===== src/rtl/spireg_pkg.sv =====
// rtl/spireg_pkg.sv - shared address map and fast command codes for spireg
package spireg_pkg;

   localparam int SPIREG_ADDR_CTRL = 0;
   localparam int SPIREG_ADDR_EVT  = 1;
   localparam int SPIREG_ADDR_IEN  = 2;

   localparam logic [5:0] SPIREG_FC_EVT_CLR = 6'd63;
   localparam logic [5:0] SPIREG_FC_RSVD    = 6'd62;

   typedef enum logic [1:0] {
      FC_NOP,
      FC_CTRL_BIT,
      FC_EVT_CLR
   } spireg_fc_e;

   // Codes 0..61 address CTRL bit code>>1 with value code[0].
   function automatic spireg_fc_e spireg_fc_decode(input logic vld, input logic [5:0] code);
      if (!vld)                          return FC_NOP;
      else if (code == SPIREG_FC_EVT_CLR) return FC_EVT_CLR;
      else if (code == SPIREG_FC_RSVD)    return FC_NOP;
      else                                return FC_CTRL_BIT;
   endfunction

endpackage


===== src/rtl/spireg_regfile_if.sv =====
// rtl/spireg_regfile_if.sv - register/fastcmd bus between spireg and its register file
interface spireg_regfile_if #(
   parameter int ADDR_W = 3,
   parameter int REG_W  = 16
);
   logic [ADDR_W-1:0] reg_addr;
   logic [REG_W-1:0]  reg_data_i;
   logic [REG_W-1:0]  reg_data_o;
   logic              reg_data_o_vld;
   logic [7:0]        status;
   logic [5:0]        fastcmd;
   logic              fastcmd_vld;

   modport master (
      output reg_addr, reg_data_o, reg_data_o_vld, fastcmd, fastcmd_vld,
      input  reg_data_i, status
   );

   modport slave (
      input  reg_addr, reg_data_o, reg_data_o_vld, fastcmd, fastcmd_vld,
      output reg_data_i, status
   );
endinterface


===== src/rtl/spireg_evt.sv =====
// rtl/spireg_evt.sv - sticky event bits with rising-edge set, W1C and clear-all
module spireg_evt
   import spireg_pkg::*;
#(
   parameter int W = 16
) (
   input  logic         clk,
   input  logic         nrst,
   input  logic [W-1:0] evt_in,
   input  logic [W-1:0] w1c_mask,
   input  logic         clr_all,
   output logic [W-1:0] evt
);
   logic [W-1:0] evt_prev;
   logic [W-1:0] rise;

   assign rise = evt_in & ~evt_prev;

   // evt_prev resets high so inputs already high at release do not fire.
   always_ff @(posedge clk or negedge nrst) begin
      if (!nrst) begin
         evt_prev <= '1;
         evt      <= '0;
      end else begin
         evt_prev <= evt_in;
         evt      <= clr_all ? rise : ((evt & ~w1c_mask) | rise);
      end
   end
endmodule


===== src/rtl/spireg_regfile.sv =====
// rtl/spireg_regfile.sv - parametrised register file behind spireg (CTRL, EVT, IEN, RW, RO)
module spireg_regfile
   import spireg_pkg::*;
#(
   parameter int               ADDR_W   = 3,
   parameter int               REG_W    = 16,
   parameter int               RO_BASE  = 4,
   parameter logic [REG_W-1:0] CTRL_RST = '0
) (
   input  logic                                      clk,
   input  logic                                      nrst,
   spireg_regfile_if.slave                           bus,
   input  logic [REG_W-1:0]                          evt_in,
   input  logic [((1 << ADDR_W) - RO_BASE)*REG_W-1:0] ro_data,
   output logic [RO_BASE*REG_W-1:0]                  rw_regs,
   output logic [(1 << ADDR_W)-1:0]                  wr_stb,
   output logic                                      irq
);
   localparam int N_REGS = 1 << ADDR_W;

   logic [REG_W-1:0]  rw_q     [RO_BASE];
   logic [REG_W-1:0]  all_regs [N_REGS];
   logic [REG_W-1:0]  evt;
   logic [REG_W-1:0]  ctrl_nxt;
   logic [REG_W-1:0]  w1c_mask;
   logic [N_REGS-1:0] wr_hit;
   spireg_fc_e        fc_op;

   assign fc_op = spireg_fc_decode(bus.fastcmd_vld, bus.fastcmd);

   always_comb begin
      wr_hit = '0;
      for (int a = 0; a < RO_BASE; a++) begin
         if (bus.reg_data_o_vld && bus.reg_addr == ADDR_W'(a)) wr_hit[a] = 1'b1;
      end
   end

   // fastcmd is applied after the bus write so it wins on a shared CTRL bit.
   always_comb begin
      ctrl_nxt = wr_hit[SPIREG_ADDR_CTRL] ? bus.reg_data_o : rw_q[SPIREG_ADDR_CTRL];
      for (int i = 0; i < REG_W; i++) begin
         if (fc_op == FC_CTRL_BIT && int'(bus.fastcmd[5:1]) == i) ctrl_nxt[i] = bus.fastcmd[0];
      end
   end

   assign w1c_mask = wr_hit[SPIREG_ADDR_EVT] ? bus.reg_data_o : '0;

   spireg_evt #(.W(REG_W)) u_evt (
      .clk      (clk),
      .nrst     (nrst),
      .evt_in   (evt_in),
      .w1c_mask (w1c_mask),
      .clr_all  (fc_op == FC_EVT_CLR),
      .evt      (evt)
   );

   always_ff @(posedge clk or negedge nrst) begin
      if (!nrst) begin
         rw_q[SPIREG_ADDR_CTRL] <= CTRL_RST;
         for (int a = 1; a < RO_BASE; a++) rw_q[a] <= '0;
         wr_stb <= '0;
         irq    <= 1'b0;
      end else begin
         rw_q[SPIREG_ADDR_CTRL] <= ctrl_nxt;
         for (int a = 2; a < RO_BASE; a++) begin
            if (wr_hit[a]) rw_q[a] <= bus.reg_data_o;
         end
         wr_stb <= wr_hit;
         irq    <= |(evt & rw_q[SPIREG_ADDR_IEN]);
      end
   end

   for (genvar g = 0; g < N_REGS; g++) begin : g_map
      if (g == SPIREG_ADDR_EVT) begin : g_evt
         assign all_regs[g] = evt;
      end else if (g < RO_BASE) begin : g_rw
         assign all_regs[g] = rw_q[g];
      end else begin : g_ro
         assign all_regs[g] = ro_data[(g-RO_BASE)*REG_W +: REG_W];
      end
      if (g < RO_BASE) begin : g_out
         assign rw_regs[g*REG_W +: REG_W] = all_regs[g];
      end
   end

   assign bus.reg_data_i = all_regs[bus.reg_addr];
   assign bus.status     = {irq, |evt, rw_q[SPIREG_ADDR_CTRL][5:0]};
endmodule


===== src/flat_wrapper.sv =====
// flat-port wrapper written by rule: the top's interface ports become plain ports
module spireg_regfile_flat import spireg_pkg::*;
#(
   parameter int               ADDR_W   = 3,
   parameter int               REG_W    = 16,
   parameter int               RO_BASE  = 4,
   parameter logic [REG_W-1:0] CTRL_RST = '0
)
  (clk, nrst, evt_in, ro_data, rw_regs, wr_stb, irq, bus_reg_addr, bus_reg_data_o, bus_reg_data_o_vld, bus_fastcmd, bus_fastcmd_vld, bus_reg_data_i, bus_status);
  spireg_regfile_if #(.ADDR_W(ADDR_W), .REG_W(REG_W)) bus_i ();
  input  logic clk;
  input  logic nrst;
  input  logic [REG_W-1:0] evt_in;
  input  logic [((1 << ADDR_W) - RO_BASE)*REG_W-1:0] ro_data;
  output logic [RO_BASE*REG_W-1:0] rw_regs;
  output logic [(1 << ADDR_W)-1:0] wr_stb;
  output logic irq;
  input wire logic [$bits(bus_i.reg_addr)-1:0] bus_reg_addr;
  input wire logic [$bits(bus_i.reg_data_o)-1:0] bus_reg_data_o;
  input wire logic [$bits(bus_i.reg_data_o_vld)-1:0] bus_reg_data_o_vld;
  input wire logic [$bits(bus_i.fastcmd)-1:0] bus_fastcmd;
  input wire logic [$bits(bus_i.fastcmd_vld)-1:0] bus_fastcmd_vld;
  output wire logic [$bits(bus_i.reg_data_i)-1:0] bus_reg_data_i;
  output wire logic [$bits(bus_i.status)-1:0] bus_status;
  assign bus_i.reg_addr = bus_reg_addr;
  assign bus_i.reg_data_o = bus_reg_data_o;
  assign bus_i.reg_data_o_vld = bus_reg_data_o_vld;
  assign bus_i.fastcmd = bus_fastcmd;
  assign bus_i.fastcmd_vld = bus_fastcmd_vld;
  assign bus_reg_data_i = bus_i.reg_data_i;
  assign bus_status = bus_i.status;
  spireg_regfile #(.ADDR_W(ADDR_W), .REG_W(REG_W), .RO_BASE(RO_BASE), .CTRL_RST(CTRL_RST)) u_core (.clk(clk), .nrst(nrst), .bus(bus_i), .evt_in(evt_in), .ro_data(ro_data), .rw_regs(rw_regs), .wr_stb(wr_stb), .irq(irq));
endmodule

===== config.mk =====
export PLATFORM = ihp-sg13g2
export DESIGN_NAME = spireg_regfile_flat
export DESIGN_NICKNAME = d
export VERILOG_FILES = /design/src/rtl/spireg_pkg.sv /design/src/rtl/spireg_regfile_if.sv /design/src/rtl/spireg_evt.sv /design/src/rtl/spireg_regfile.sv /design/src/flat_wrapper.sv
export SDC_FILE = /design/constraint.sdc
export NUM_CORES = 1
export LEC_CHECK = 0
export BUFFER_PORTS_ARGS = -buffer_cell sg13g2_buf_4
export CAP_MARGIN = 5
export CORE_MARGIN = 30
export CORE_UTILIZATION = 35
export DETAILED_ROUTE_END_ITERATION = 6
export GPL_TIMING_DRIVEN = 0
export HOLD_SLACK_MARGIN = 0.1
export PLACE_DENSITY_LB_ADDON = 0.2
export SYNTH_ARGS = -nofsm -noshare
export SYNTH_HDL_FRONTEND = slang
export SYNTH_SLANG_ARGS = --single-unit
export TNS_END_PERCENT = 5

===== constraint.sdc =====
create_clock -name clk -period 2.3 [get_ports clk]
set_clock_uncertainty 0.15 [all_clocks]
set_input_delay 0.115 -clock clk [delete_from_list [all_inputs] [get_ports clk]]
set_output_delay 0.115 -clock clk [all_outputs]
set_load 0.005 [all_outputs]

======== Word-level counts from Yosys, hierarchy flattened ========
Index checks and enable logic that the tools add are counted.
word-level totals
  input port bits ......................... 109
  logic and storage cells ................. 121
  register bits after elaboration ......... 85
  output and inout bits ................... 97
cells by class
  bitwise logic cells ..................... 7
  muxes and demuxes ....................... 29
  reduce and logical (&&, ||, !) cells .... 40
  equality and inequality tests ........... 22
  order comparisons ....................... 1
operator list
  kind                                           count
  two-way mux 16 bit                             5
  AND 16 bit                                     3
  binary-select mux 16 bit (select 3 bit)        1
  == test 5 bit, second input constant           8
  inverter 16 bit                                2
  nonzero test 2 bit                             16
  OR reduction 16 bit                            2
  two-way mux 1 bit                              21
  == test 5 x 4 -> 1 bit, second input constant  4
  logical AND 1 bit                              20
  bitwise OR 16 bit                              1
  == test 6 bit, second input constant           2
  == test 5 x 3 -> 1 bit, second input constant  2
  == test 3 x 2 -> 1 bit, second input constant  2
  == test 5 x 2 -> 1 bit, second input constant  1
  zero test 5 bit                                1
  >= comparator 4 bit, second input constant     1
  two-way mux 2 bit                              2
  inverter 3 -> 4 bit                            1
  == test 3 x 1 -> 1 bit, second input constant  1
  zero test 3 bit                                1
  == test 2 x 1 -> 1 bit, second input constant  1
  == test 2 bit, second input constant           1

======== Logic depth before layout (Yosys ltp) ========
Gate-level depths: netlist of the first run.
  word-level depth ........................ 8
  depth in mapped cells ................... 7
  gate-level depth less buffers ........... 4

======== Cells and area by module ========
From an unflattened synthesis of the first run, not the netlist that was laid out.
unflattened totals
  cell total of the unflattened synthesis .. 367
  area total of the unflattened synthesis .. 8482.0 um^2
by module, submodules not included
  module          cells an instance  sequential area each (um^2)  area an instance (um^2)  instances
  spireg_regfile  269                2596.4                       6330.1                   1
  spireg_evt      98                 1567.6                       2151.9                   1

======== Least setup slack after synthesis of the first run ========
Ideal clock, no wire load.
  kind .................................... input port to output port
  start point ............................. in bus_reg_addr[1]
  end point ............................... out bus_reg_data_i[0]
  data arrival time ....................... 0.839 ns
  path buffers ............................ 2
  path slack .............................. 1.196 ns
  data required time ...................... 2.035 ns
  stages on the path ...................... 4
  path through ............................ buf_2 -> buf_2 -> mux4_1 -> mux2_1
between the ends
  longest elaborated chain between the ends .. 4
RTL lines
  what                                                   RTL line              source
  start, declared                                        flat_wrapper.sv:18    input wire logic [$bits(bus_i.reg_addr)-1:0] bus_reg_addr;
  inverter 3 -> 4 bit (implied by the code)              spireg_regfile.sv:86  assign bus.reg_data_i = all_regs[bus.reg_addr];
  binary-select mux 16 bit (select 3 bit)                spireg_regfile.sv:86
  two-way mux 16 bit (implied by the code) (2 in a row)  spireg_regfile.sv:86
  end, declared                                          flat_wrapper.sv:23    output wire logic [$bits(bus_i.reg_data_i)-1:0] bus_reg_data_i;
No other way between the ends. The select of a mux whose other input is x is not followed.

======== Worst setup path after layout of the first run ========
  start point ............................. in bus_reg_data_o_vld
  end point ............................... reg u_core.rw_q, in the netlist u_core.bus.status[4]
between the ends
  longest elaborated chain between the ends .. 3
RTL lines
  what                           RTL line              source
  start, declared                flat_wrapper.sv:20    input wire logic [$bits(bus_i.reg_data_o_vld)-1:0] bus_reg_data_o_vld;
  logical AND 1 bit              spireg_regfile.sv:34  if (bus.reg_data_o_vld && bus.reg_addr == ADDR_W'(a)) wr_hit[a] = 1'b1;
  two-way mux 1 bit              spireg_regfile.sv:34
  nonzero test 2 bit (no line)   n/a
  end signal, assigned by index  spireg_regfile.sv:64  rw_q[SPIREG_ADDR_CTRL] <= ctrl_nxt;
  end signal, assigned by index  spireg_regfile.sv:66  if (wr_hit[a]) rw_q[a] <= bus.reg_data_o;
  end, declared                  spireg_regfile.sv:21  logic [REG_W-1:0] rw_q [RO_BASE];
No other way between the ends.
A chain may end at the register's enable or synchronous reset.

==> key figures, run 1 <==
Critical path
  • CP Class: in -> reg
  • Crit-path max cell delay: 380 ps
  • Crit start category: input port
  • WP depth: 10
  • CP Buf/Inv Count: 6
  • Delay-heaviest family, CP: buffers and inverters
  • Worst path cell trace: dlygate4sd3_1 > buf_4 > nand2b_2 > nand3b_1 > buf_4 > buf_16 > buf_1 > mux2_1 > mux2_1 > dlygate4sd3_1
  • Critical path required time: 2330 ps
  • Crit path max-delay cell type: dlygate4sd3_1
  • FF-to-FF path depth: 4
  • Worst-path maximum fanout: 8
  • Crit. End Element: register
  • WP data arrival: 1910 ps

Power and ir drop
  • Clk network pwr share: 0.311
  • Combinational share of power: 0.204
  • Worst VDD drop: 4070 uV
  • Switching power: 982 uW
  • Net Sw Frac: 0.199
  • Sequential share of power: 0.485
  • Internal Pwr Total: 3960 uW
  • Lkg Pwr: 0.773 uW
  • Power density over the cells: 379 mW/mm^2

Drt
  • Via count: 3906
  • DRT Wirelength: 27700 um
  • Drt drc: 0
  • WL Metal2: 13900 um
  • DR WL Metal4: 378 um
  • Number of nets still failing antenna checks after routing: 0
  • Drt pass-1 iters: 4
  • First DRT Iteration DRCs: 198
  • Routed Metal3 length: 13500 um
  • Avg Vias per Cell: 5.99
  • WL per Instance: 42.5 um

Global route
  • Antenna violations before repair: 0
  • Pin count of the biggest net entering global routing: 17
  • First-pass GRT wire length: 38200 um
  • Total track usage: 0.0789
  • Grt ovf: 0
  • Vias in the first global route: 4370

Logic synthesis
  • Largest area contributor in the netlist: dfrbpq_1
  • Synth top area share: 0.498
  • Synth top area cells: dfrbpq_1 (50%), mux2_1 (17%), mux4_1 (15%)
  • Post-synthesis cell count: 349
  • Register area share after synthesis: 0.498
  • Avg Inst Size Synth: 24.0 um^2
  • Synth cell types: 27
  • Flops & latches, synth: 85
  • Synthesis Warnings: 1
  • Mapped Area: 0.00837 mm^2

Die
  • Core area: 0.0233 mm^2
  • Die W: 215 um
  • Initial core utilization: 0.359
  • Row cnt: 40
  • Die footprint: 0.0461 mm^2
  • N_taps: 0
  • I/O pin cnt: 206
  • Die height: 215 um

Outcome
  • Failing checks: fanout limit
  • Status: finished with violations

STA
  • Max-fanout violation count: 1
  • RSZ-0062 raised after global routing: no
  • FMAX: 0.532 GHz
  • Final Hold Fails: 0
  • Relative slew slack: 0.823
  • Final Critical Period: 1880 ps
  • Setup TNS: 0 ps
  • Worst-margin pin slew: 444 ps
  • # setup viols final: 0
  • Setup ws final: 421 ps
  • Final period utilization: 0.817
  • Final Slew Violations: 0

Layout
  • Post-layout instance area: 0.0130 mm^2
  • Antenna Cells: 0
  • Register area: 0.00416 mm^2
  • Commonest non-fill, non-tap cell in the layout: buf_4
  • Area delta synth->final: 55.7%
  • FILL cells: 1210
  • Most frequent cells in the layout: buf_4 (198), dfrbpq_1 (85), mux2_1 (80)
  • Layout Nets: 752
  • Area of the multi-input gates: 0.00368 mm^2
  • Share of cells above drive strength 1: 0.370

Clock tree
  • Cts repair resizes: 0
  • Clk Latency, worst-skew pair: 300 ps
  • CTS Sinks: 85
  • CTS tree: done
  • Clk root buf: buf_8
  • Cts bufs inserted: 17
  • Post-CTS Setup Inserts: 0
  • Number of hold buffers added after cts: 48
  • Clk buf depth: 2
  • Reg clk slew, reported paths: 30 ps
  • Htree depth: 4

Place
  • DP Area: 0.0114 mm^2
  • Pre-CTS setup slack: 685 ps
  • Post-DP HPWL: 23200 um
  • Gp weighted congestion: 0.595
  • # port buffers: 196

Hold path
  • Hold Crit Class: in -> reg
  • Hold Path Depth: 4

Job
  • Max-cap violations: 0
==> power by group through the flow <==
stage	logic (uW)	registers (uW)	clock network, uW
4_1_cts	1030	2400	1550
2_1_floorplan	369	2350	0
6_report	1010	2400	1540
5_1_grt	1080	2420	1610
3_5_place_dp	965	2410	0
3_3_place_gp	947	2400	0
==> metrics by stage <==
stage | instances | util | hold slack, ps | power [uW]
2_1_floorplan | 352 | - | 15.8 | 2720
4_1_cts | 652 | 0.559 | 122 | 4980
5_1_grt | 652 | 0.559 | 134 | 5110
3_3_place_gp | 548 | 0.482 | 90.5 | 3350
6_report | 652 | 0.559 | 125 | 4940
3_5_place_dp | 576 | 0.491 | 91.9 | 3380
==> registers in the layout, indices dropped and copies added (netlist names) <==
name and flops:
u_core.bus.status 6, u_core.rw_regs 42, u_core.u_evt.evt_prev 16, u_core.u_evt.evt 16
u_core.wr_stb 4, u_core.irq 1
==> worst paths after layout <==
| kind | slack, ps | start | to |
|---|---|---|---|
| setup / recovery | 420 | bus_reg_data_o_vld | u_core.bus.status[4]$_DFFE_PN0P_ |
| hold / removal | 120 | bus_reg_addr[0] | u_core.wr_stb[2]$_DFF_PN0_ |
| setup reg to reg | 1150 | u_core.u_evt.evt[0]$_DFF_PN0_ | u_core.u_evt.evt[0]$_DFF_PN0_ |
| hold reg to reg | 150 | u_core.u_evt.evt_prev[8]$_DFF_PN1_ | u_core.u_evt.evt[8]$_DFF_PN0_ |
| max in group asynchronous | 930 | nrst | u_core.rw_regs[38]$_DFFE_PN0P_ |
| min in group asynchronous | 460 | nrst | u_core.u_evt.evt_prev[3]$_DFF_PN1_ |
==> layer usage <==
layer | track usage | part of all wire | up-vias
Metal5 | 0 | 0 | -
Metal1 | - | - | 1995
Metal3 | 0.136 | 0.49 | 44
Metal4 | 0.00163 | 0.014 | 0
Metal2 | 0.183 | 0.50 | 1867
==> Yosys cell counts <==
cell type   n
mux2_1     80
nand2_1     4
nor3_1      3
nor4_1      5
a21o_1     16
a21oi_2     9
inv_1      19
o21ai_1    16
buf_1      18
nand3_1     3
nor2_1     10
buf_4       2
nor2b_1     4
nand3b_1    2
dfrbpq_1   85
tielo       1
or2_1       1
mux4_1     32
nand4_1     4
nand2b_2    1
buf_2      10
a21oi_1     7
a22oi_1     8
buf_8       3
buf_16      2
nor3_2      1
nand2b_1    3
==> tightest hold or removal path: cells and delay by family <==
kind | cells | cell delay (ps)
buf+inv | 3 | 360
simple gates | 1 | 60
==> kinds of logic after synthesis <==
kind of cell / Yosys count / synth area share
flops: 85 / 0.498
simple gates: 41 / 0.0457
compound gates: 56 / 0.0752
other cells: 1 / 0.000867
buf+inv: 54 / 0.0616
mux: 112 / 0.319
==> cell type report <==
cell class	instances	area share
Timing Repair Buffer	272	0.294
Clock buffer	17	0.0575
Clock inverter	11	0.00459
Multi-Input combinational cell	209	0.283
Tie cell	4	0.00223
Inverter	19	0.00794
Sequential cell	85	0.320
Buffer	35	0.0316
(Power assumes the default switching activity.)
==> inputs of run 2 (changes only) <==
Clock period 2.3 ns to 1.75 ns, I/O delays scaled along.
==> key figures, run 2 (synthesized netlist as in run 1, its figures left out) <==
Outcome
  • Status: finished with violations
  • Failing checks: fanout limit

Die
  • Row cnt: 40 (unchanged)
  • Die height: 215 um (unchanged)
  • N_taps: 0 (unchanged)
  • I/O pin cnt: 206 (unchanged)
  • Core area: 0.0233 mm^2 (unchanged)
  • Die footprint: 0.0461 mm^2 (unchanged)
  • Initial core utilization: 0.359 (unchanged)
  • Die W: 215 um (unchanged)

Place
  • Dpl cells: 576 (unchanged)
  • Gp weighted congestion: 0.595 (unchanged)
  • # port buffers: 196 (unchanged)
  • Post-DP HPWL: 23200 um (unchanged)
  • Pre-CTS setup slack: 170 ps (-515 ps)

Layout
  • Layout Nets: 758 (+0.80%)
  • Most frequent cells in the layout: buf_4 (198), dfrbpq_1 (85), mux2_1 (80)
  • Antenna Cells: 0 (unchanged)
  • Area delta synth->final: 56.9%
  • Max FFs per register: 42 (unchanged)
  • Commonest non-fill, non-tap cell in the layout: buf_4
  • Non-Filler Instances: 658 (+0.92%)
  • Share of cells above drive strength 1: 0.368 (-0.00185)

Hold path
  • Hold Path Depth: 3 (-1)
  • Hold Crit Class: in -> reg
  • Hold path start: evt_in[12]

STA
  • Max-fanout violation count: 1 (unchanged)
  • Final Hold Fails: 0 (unchanged)
  • # setup viols final: 0 (unchanged)
  • FMAX: 0.613 GHz
  • RSZ-0062 raised after global routing: no
  • Worst hold slack: 133 ps (+8.15 ps)
  • Worst-margin pin slew: 446 ps (+2.30 ps)
  • Setup ws final: 119 ps (-303 ps)
  • Final Slew Violations: 0 (unchanged)
  • Final period utilization: 0.932
  • Final Critical Period: 1630 ps
  • Setup TNS: 0 ps (unchanged)
  • Relative slew slack: 0.822 (-0.000919)

Clock tree
  • Htree depth: 4 (unchanged)
  • Clk Latency, worst-skew pair: 300 ps (about the same)
  • Clk root buf: buf_8
  • CTS Sinks: 85 (unchanged)
  • Reg clk slew, reported paths: 30 ps (about the same)
  • Post-CTS Setup Inserts: 0 (unchanged)
  • CTS tree: done
  • Clk buf depth: 2 (unchanged)
  • Cts bufs inserted: 17 (unchanged)

Drt
  • DR WL Metal4: 472 um (+25%)
  • Drt drc: 0 (unchanged)
  • WL per Instance: 42.2 um (-0.70%)
  • Via count: 3959 (+1.4%)
  • First DRT Iteration DRCs: 191 (-3.5%)
  • Avg Vias per Cell: 6.02 (+0.43%)
  • Routed Metal3 length: 13600 um (+0.63%)
  • WL Metal2: 13700 um (-0.84%)
  • Number of nets still failing antenna checks after routing: 0 (unchanged)
  • Drt pass-1 iters: 4 (unchanged)
  • DRT Wirelength: 27800 um (+0.22%)

Job
  • Max-cap violations: 0 (unchanged)

Power and ir drop
  • Worst VDD drop: 5360 uV (+32%)
  • Lkg Pwr: 0.769 uW (-0.48%)
  • Power density over the cells: 496 mW/mm^2 (+31%)

Critical path
  • CP Class: in -> reg
  • Critical Path Start: bus_fastcmd[3]
  • WP data arrival: 1670 ps (-240 ps)
  • FF-to-FF path depth: 4 (unchanged)
  • Critical R2R Launch: u_core.u_evt.evt[0]$_DFF_PN0_
  • Crit start category: input port
  • Critical path required time: 1780 ps (-550 ps)
  • Worst-path maximum fanout: 8 (unchanged)
  • Worst reg-to-reg setup slack: 610 ps (-540 ps)
  • Crit. End Element: register

Global route
  • Pin count of the biggest net entering global routing: 17 (unchanged)
  • First-pass GRT wire length: 38400 um (+0.57%)
  • Total track usage: 0.0792 (+0.000275)
  • Antenna violations before repair: 0 (unchanged)
  • Grt ovf: 0 (unchanged)
  • Vias in the first global route: 4398 (+0.64%)
## run 2: cell types whose count changed in the layout (fill, tap and decap cells not counted), sizes merged
cell         before  now
dlygate4sd2       0    1
dlygate4sd3      48   53
## run 2: path summary, 6_finish.rpt
path	end
setup / recovery	u_core.u_evt.evt[13]$_DFF_PN0_
hold / removal	u_core.u_evt.evt_prev[12]$_DFF_PN1_
setup reg to reg	u_core.u_evt.evt[0]$_DFF_PN0_
hold reg to reg	u_core.u_evt.evt[8]$_DFF_PN0_
max in group asynchronous	u_core.rw_regs[38]$_DFFE_PN0P_
min in group asynchronous	u_core.u_evt.evt_prev[3]$_DFF_PN1_
## run 2: through the flow
step           cell area (um^2)   util  total power [uW]
3_3_place_gp              11200  0.482              4400
3_5_place_dp              11400  0.491              4440
6_report                  13100  0.564              6510
5_1_grt                   13100  0.564              6730
4_1_cts                   13100  0.564              6550
2_1_floorplan              8390      -              3570
## run 2: per-layer routing
| layer | up-vias | GRT usage | share of wire |
|---|---|---|---|
| Metal5 | - | 0 | 0 |
| Metal4 | 0 | 0.00163 | 0.017 |
| Metal3 | 68 | 0.137 | 0.49 |
| Metal2 | 1884 | 0.183 | 0.49 |
| Metal1 | 2007 | - | - |
## run 2: final cells by class
class,count,area [um^2]
clock buffer,17,749
tie,4,29.0
multi-input combinational,209,3680
timing repair buffer,278,3930
fill,1200,10200
inverter,19,103
sequential,85,4160
clock inverter,11,59.9
buffer,35,412
## run 2: repair_timing
action	in CTS	in global routing
hold endpoints to repair	86	0
resized for setup	0	2
endpoints found under the setup margin	0	5
hold buffers	55	0
## run 2: report_power, final
part           switching (uW)  internal, uW
registers                 214          2940
clock network             637          1390
logic                     445           890
total                    1300          5210
## run 2: worst max-delay path, stage by stage
cell and delay [ps]:
dlygate4sd3_1 350, buf_4 100, nand3_1 100, dlygate4sd3_1 400, buf_1 100, buf_1 190, o21ai_1 170, a21oi_2 50
a21o_1 110
==> inputs of run 3 (changes only) <==
Settings changed: SETUP_SLACK_MARGIN set to 0.4.
==> key figures, run 3 (synthesized netlist as in run 1, its figures left out) <==
Power and ir drop
  • Lkg Pwr: 0.769 uW (about the same)
  • Internal Pwr Total: 5220 uW (about the same)
  • Sequential share of power: 0.485 (about the same)
  • Tot Pwr: 6510 uW (about the same)
  • Switching power: 1290 uW (-0.40%)
  • Worst VDD drop: 5340 uV (-0.27%)
  • Clk network pwr share: 0.310 (about the same)
  • Net Sw Frac: 0.199 (-0.000663)
  • Power density over the cells: 496 mW/mm^2 (about the same)
  • Combinational share of power: 0.205 (about the same)

Die
  • Core area: 0.0233 mm^2 (unchanged)
  • Row cnt: 40 (unchanged)
  • Die footprint: 0.0461 mm^2 (unchanged)
  • Die height: 215 um (unchanged)
  • Die W: 215 um (unchanged)
  • I/O pin cnt: 206 (unchanged)
  • N_taps: 0 (unchanged)
  • Initial core utilization: 0.359 (unchanged)

STA
  • Final period utilization: 0.754 (-0.178)
  • Setup ws final: 431 ps (+312 ps)
  • Setup TNS: 0 ps (unchanged)
  • Final Hold Fails: 0 (unchanged)
  • Final Critical Period: 1320 ps (-312 ps)
  • # setup viols final: 0 (unchanged)
  • RSZ-0062 raised after global routing: yes
  • Relative slew slack: 0.837 (+0.0155)
  • Final Slew Violations: 0 (unchanged)
  • FMAX: 0.758 GHz (+24%)
  • Worst-margin pin slew: 408 ps (-38.9 ps)
  • Max-fanout violation count: 1 (unchanged)

Critical path
  • Crit-path most repeated cell: buf_1
  • Crit path max-delay cell type: dlygate4sd3_1
  • Crit-path max cell delay: 410 ps (about the same)
  • Worst-path maximum fanout: 8 (unchanged)
  • Crit. End Element: register
  • Worst path cell trace: buf_4 > nand3_1 > buf_1 > buf_1 > o21ai_1 > a21oi_1 > dlygate4sd3_1 > a21o_1
  • CP Buf/Inv Count: 4 (-1)
  • Critical path required time: 1780 ps (about the same)
  • CP Class: in -> reg
  • WP data arrival: 1350 ps (-320 ps)
  • Crit start category: input port
  • Delay-heaviest family, CP: buffers and inverters

Clock tree
  • Reg clk slew, reported paths: 30 ps (about the same)
  • Clk buf depth: 2 (unchanged)
  • Clk Latency, worst-skew pair: 290 ps (about the same)
  • CTS Sinks: 85 (unchanged)
  • Htree depth: 4 (unchanged)
  • Clk root buf: buf_8
  • Cts bufs inserted: 17 (unchanged)
  • CTS tree: done

Drt
  • Avg Vias per Cell: 5.96 (-0.91%)
  • Number of nets still failing antenna checks after routing: 0 (unchanged)
  • First DRT Iteration DRCs: 161 (-16%)
  • Drt drc: 0 (unchanged)
  • Drt pass-1 iters: 4 (unchanged)
  • WL per Instance: 42.4 um (+0.37%)
  • DRT Wirelength: 27800 um (+0.22%)
  • Via count: 3917 (-1.1%)

Global route
  • First-pass GRT wire length: 38400 um (about the same)
  • Total track usage: 0.0794 (+0.000212)
  • Vias in the first global route: 4391 (-0.16%)
  • Grt ovf: 0 (unchanged)
  • Antenna violations before repair: 0 (unchanged)
  • Pin count of the biggest net entering global routing: 17 (unchanged)

Outcome
  • Status: finished with violations
  • Failing checks: fanout limit

Place
  • Post-DP HPWL: 23200 um (unchanged)
  • Pre-CTS setup slack: 170 ps (unchanged)
  • # port buffers: 196 (unchanged)
  • Gp weighted congestion: 0.595 (unchanged)

Layout
  • Antenna Cells: 0 (unchanged)
  • Commonest non-fill, non-tap cell in the layout: buf_4
  • Area delta synth->final: 56.9% (unchanged)
  • Layout Nets: 757 (-0.13%)
  • FILL cells: 1205 (+0.42%)
  • Share of cells above drive strength 1: 0.371 (+0.00360)
  • Max FFs per register: 42 (unchanged)
  • Most frequent cells in the layout: buf_4 (200), dfrbpq_1 (85), mux2_1 (80)

Hold path
  • Hold Crit Class: in -> reg

Job
  • Max-cap violations: 0 (unchanged)
run 3: repair_timing:
action,in CTS,in global routing
endpoints found under the hold margin,86,0
hold buffers,53,0
resized for setup,4,1
endpoints found under the setup margin,12,10
pin swaps,0,0
setup buffers,0,0
run 3: through the flow:
| step | hold slack [ps] | instances | utilization | instance area [um^2] |
|---|---|---|---|---|
| 6_report | 104 | 657 | 0.564 | 13100 |
| 5_1_grt | 112 | 657 | 0.564 | 13100 |
| 4_1_cts | 107 | 657 | 0.563 | 13100 |
| 3_5_place_dp | 64.4 | 576 | 0.491 | 11400 |
| 3_3_place_gp | 63.0 | 548 | 0.482 | 11200 |
| 2_1_floorplan | -11.7 | 352 | - | 8390 |
run 3: path summary, 6_finish.rpt:
| kind | start | endpoint | slack [ps] | cells past startpoint |
|---|---|---|---|---|
| hold reg to reg | u_core.u_evt.evt_prev[8]$_DFF_PN1_ | u_core.u_evt.evt[8]$_DFF_PN0_ | 150 | 1 |
| max in group asynchronous | nrst | u_core.rw_regs[32]$_DFFE_PN0P_ | 640 | 4 |
| setup reg to reg | u_core.u_evt.evt[0]$_DFF_PN0_ | u_core.u_evt.evt[0]$_DFF_PN0_ | 610 | 4 |
| hold / removal | bus_reg_data_o_vld | u_core.u_evt.evt[2]$_DFF_PN0_ | 100 | 5 |
| min in group asynchronous | nrst | u_core.irq$_DFF_PN0_ | 160 | 3 |
| setup / recovery | bus_fastcmd[3] | u_core.u_evt.evt[5]$_DFF_PN0_ | 430 | 8 |
run 3: final cells by class:
cell class                      instances  area [um^2]  area share
Inverter                               19          103     0.00788
Tie cell                                4         29.0     0.00221
Clock buffer                           17          749      0.0571
Clock inverter                         11         59.9     0.00456
Sequential cell                        85         4160       0.317
Multi-Input combinational cell        209         3680       0.281
Timing Repair Buffer                  277         3930       0.299
Buffer                                 35          412      0.0314
run 3: power by group through the flow:
stage	combinational, uW	sequential, uW	clock [uW]
after global placement	1240	3160	0
final	1330	3160	2020
after floorplan	485	3090	0
after detailed placement	1270	3170	0
after global routing	1430	3180	2110
after CTS	1360	3150	2040
run 3: metal layers:
layer   track usage  routed length (um)
Metal5            0                  22
Metal2        0.185               13900
Metal3        0.136               13500
Metal4      0.00163                 439
run 3: worst reg2reg max path: cells and delay by family (launching register included):
family / cells / stage delay (ps)
AO/OA/AOI/OAI: 3 / 240
flip-flops: 1 / 240
buffers and inverters: 1 / 410
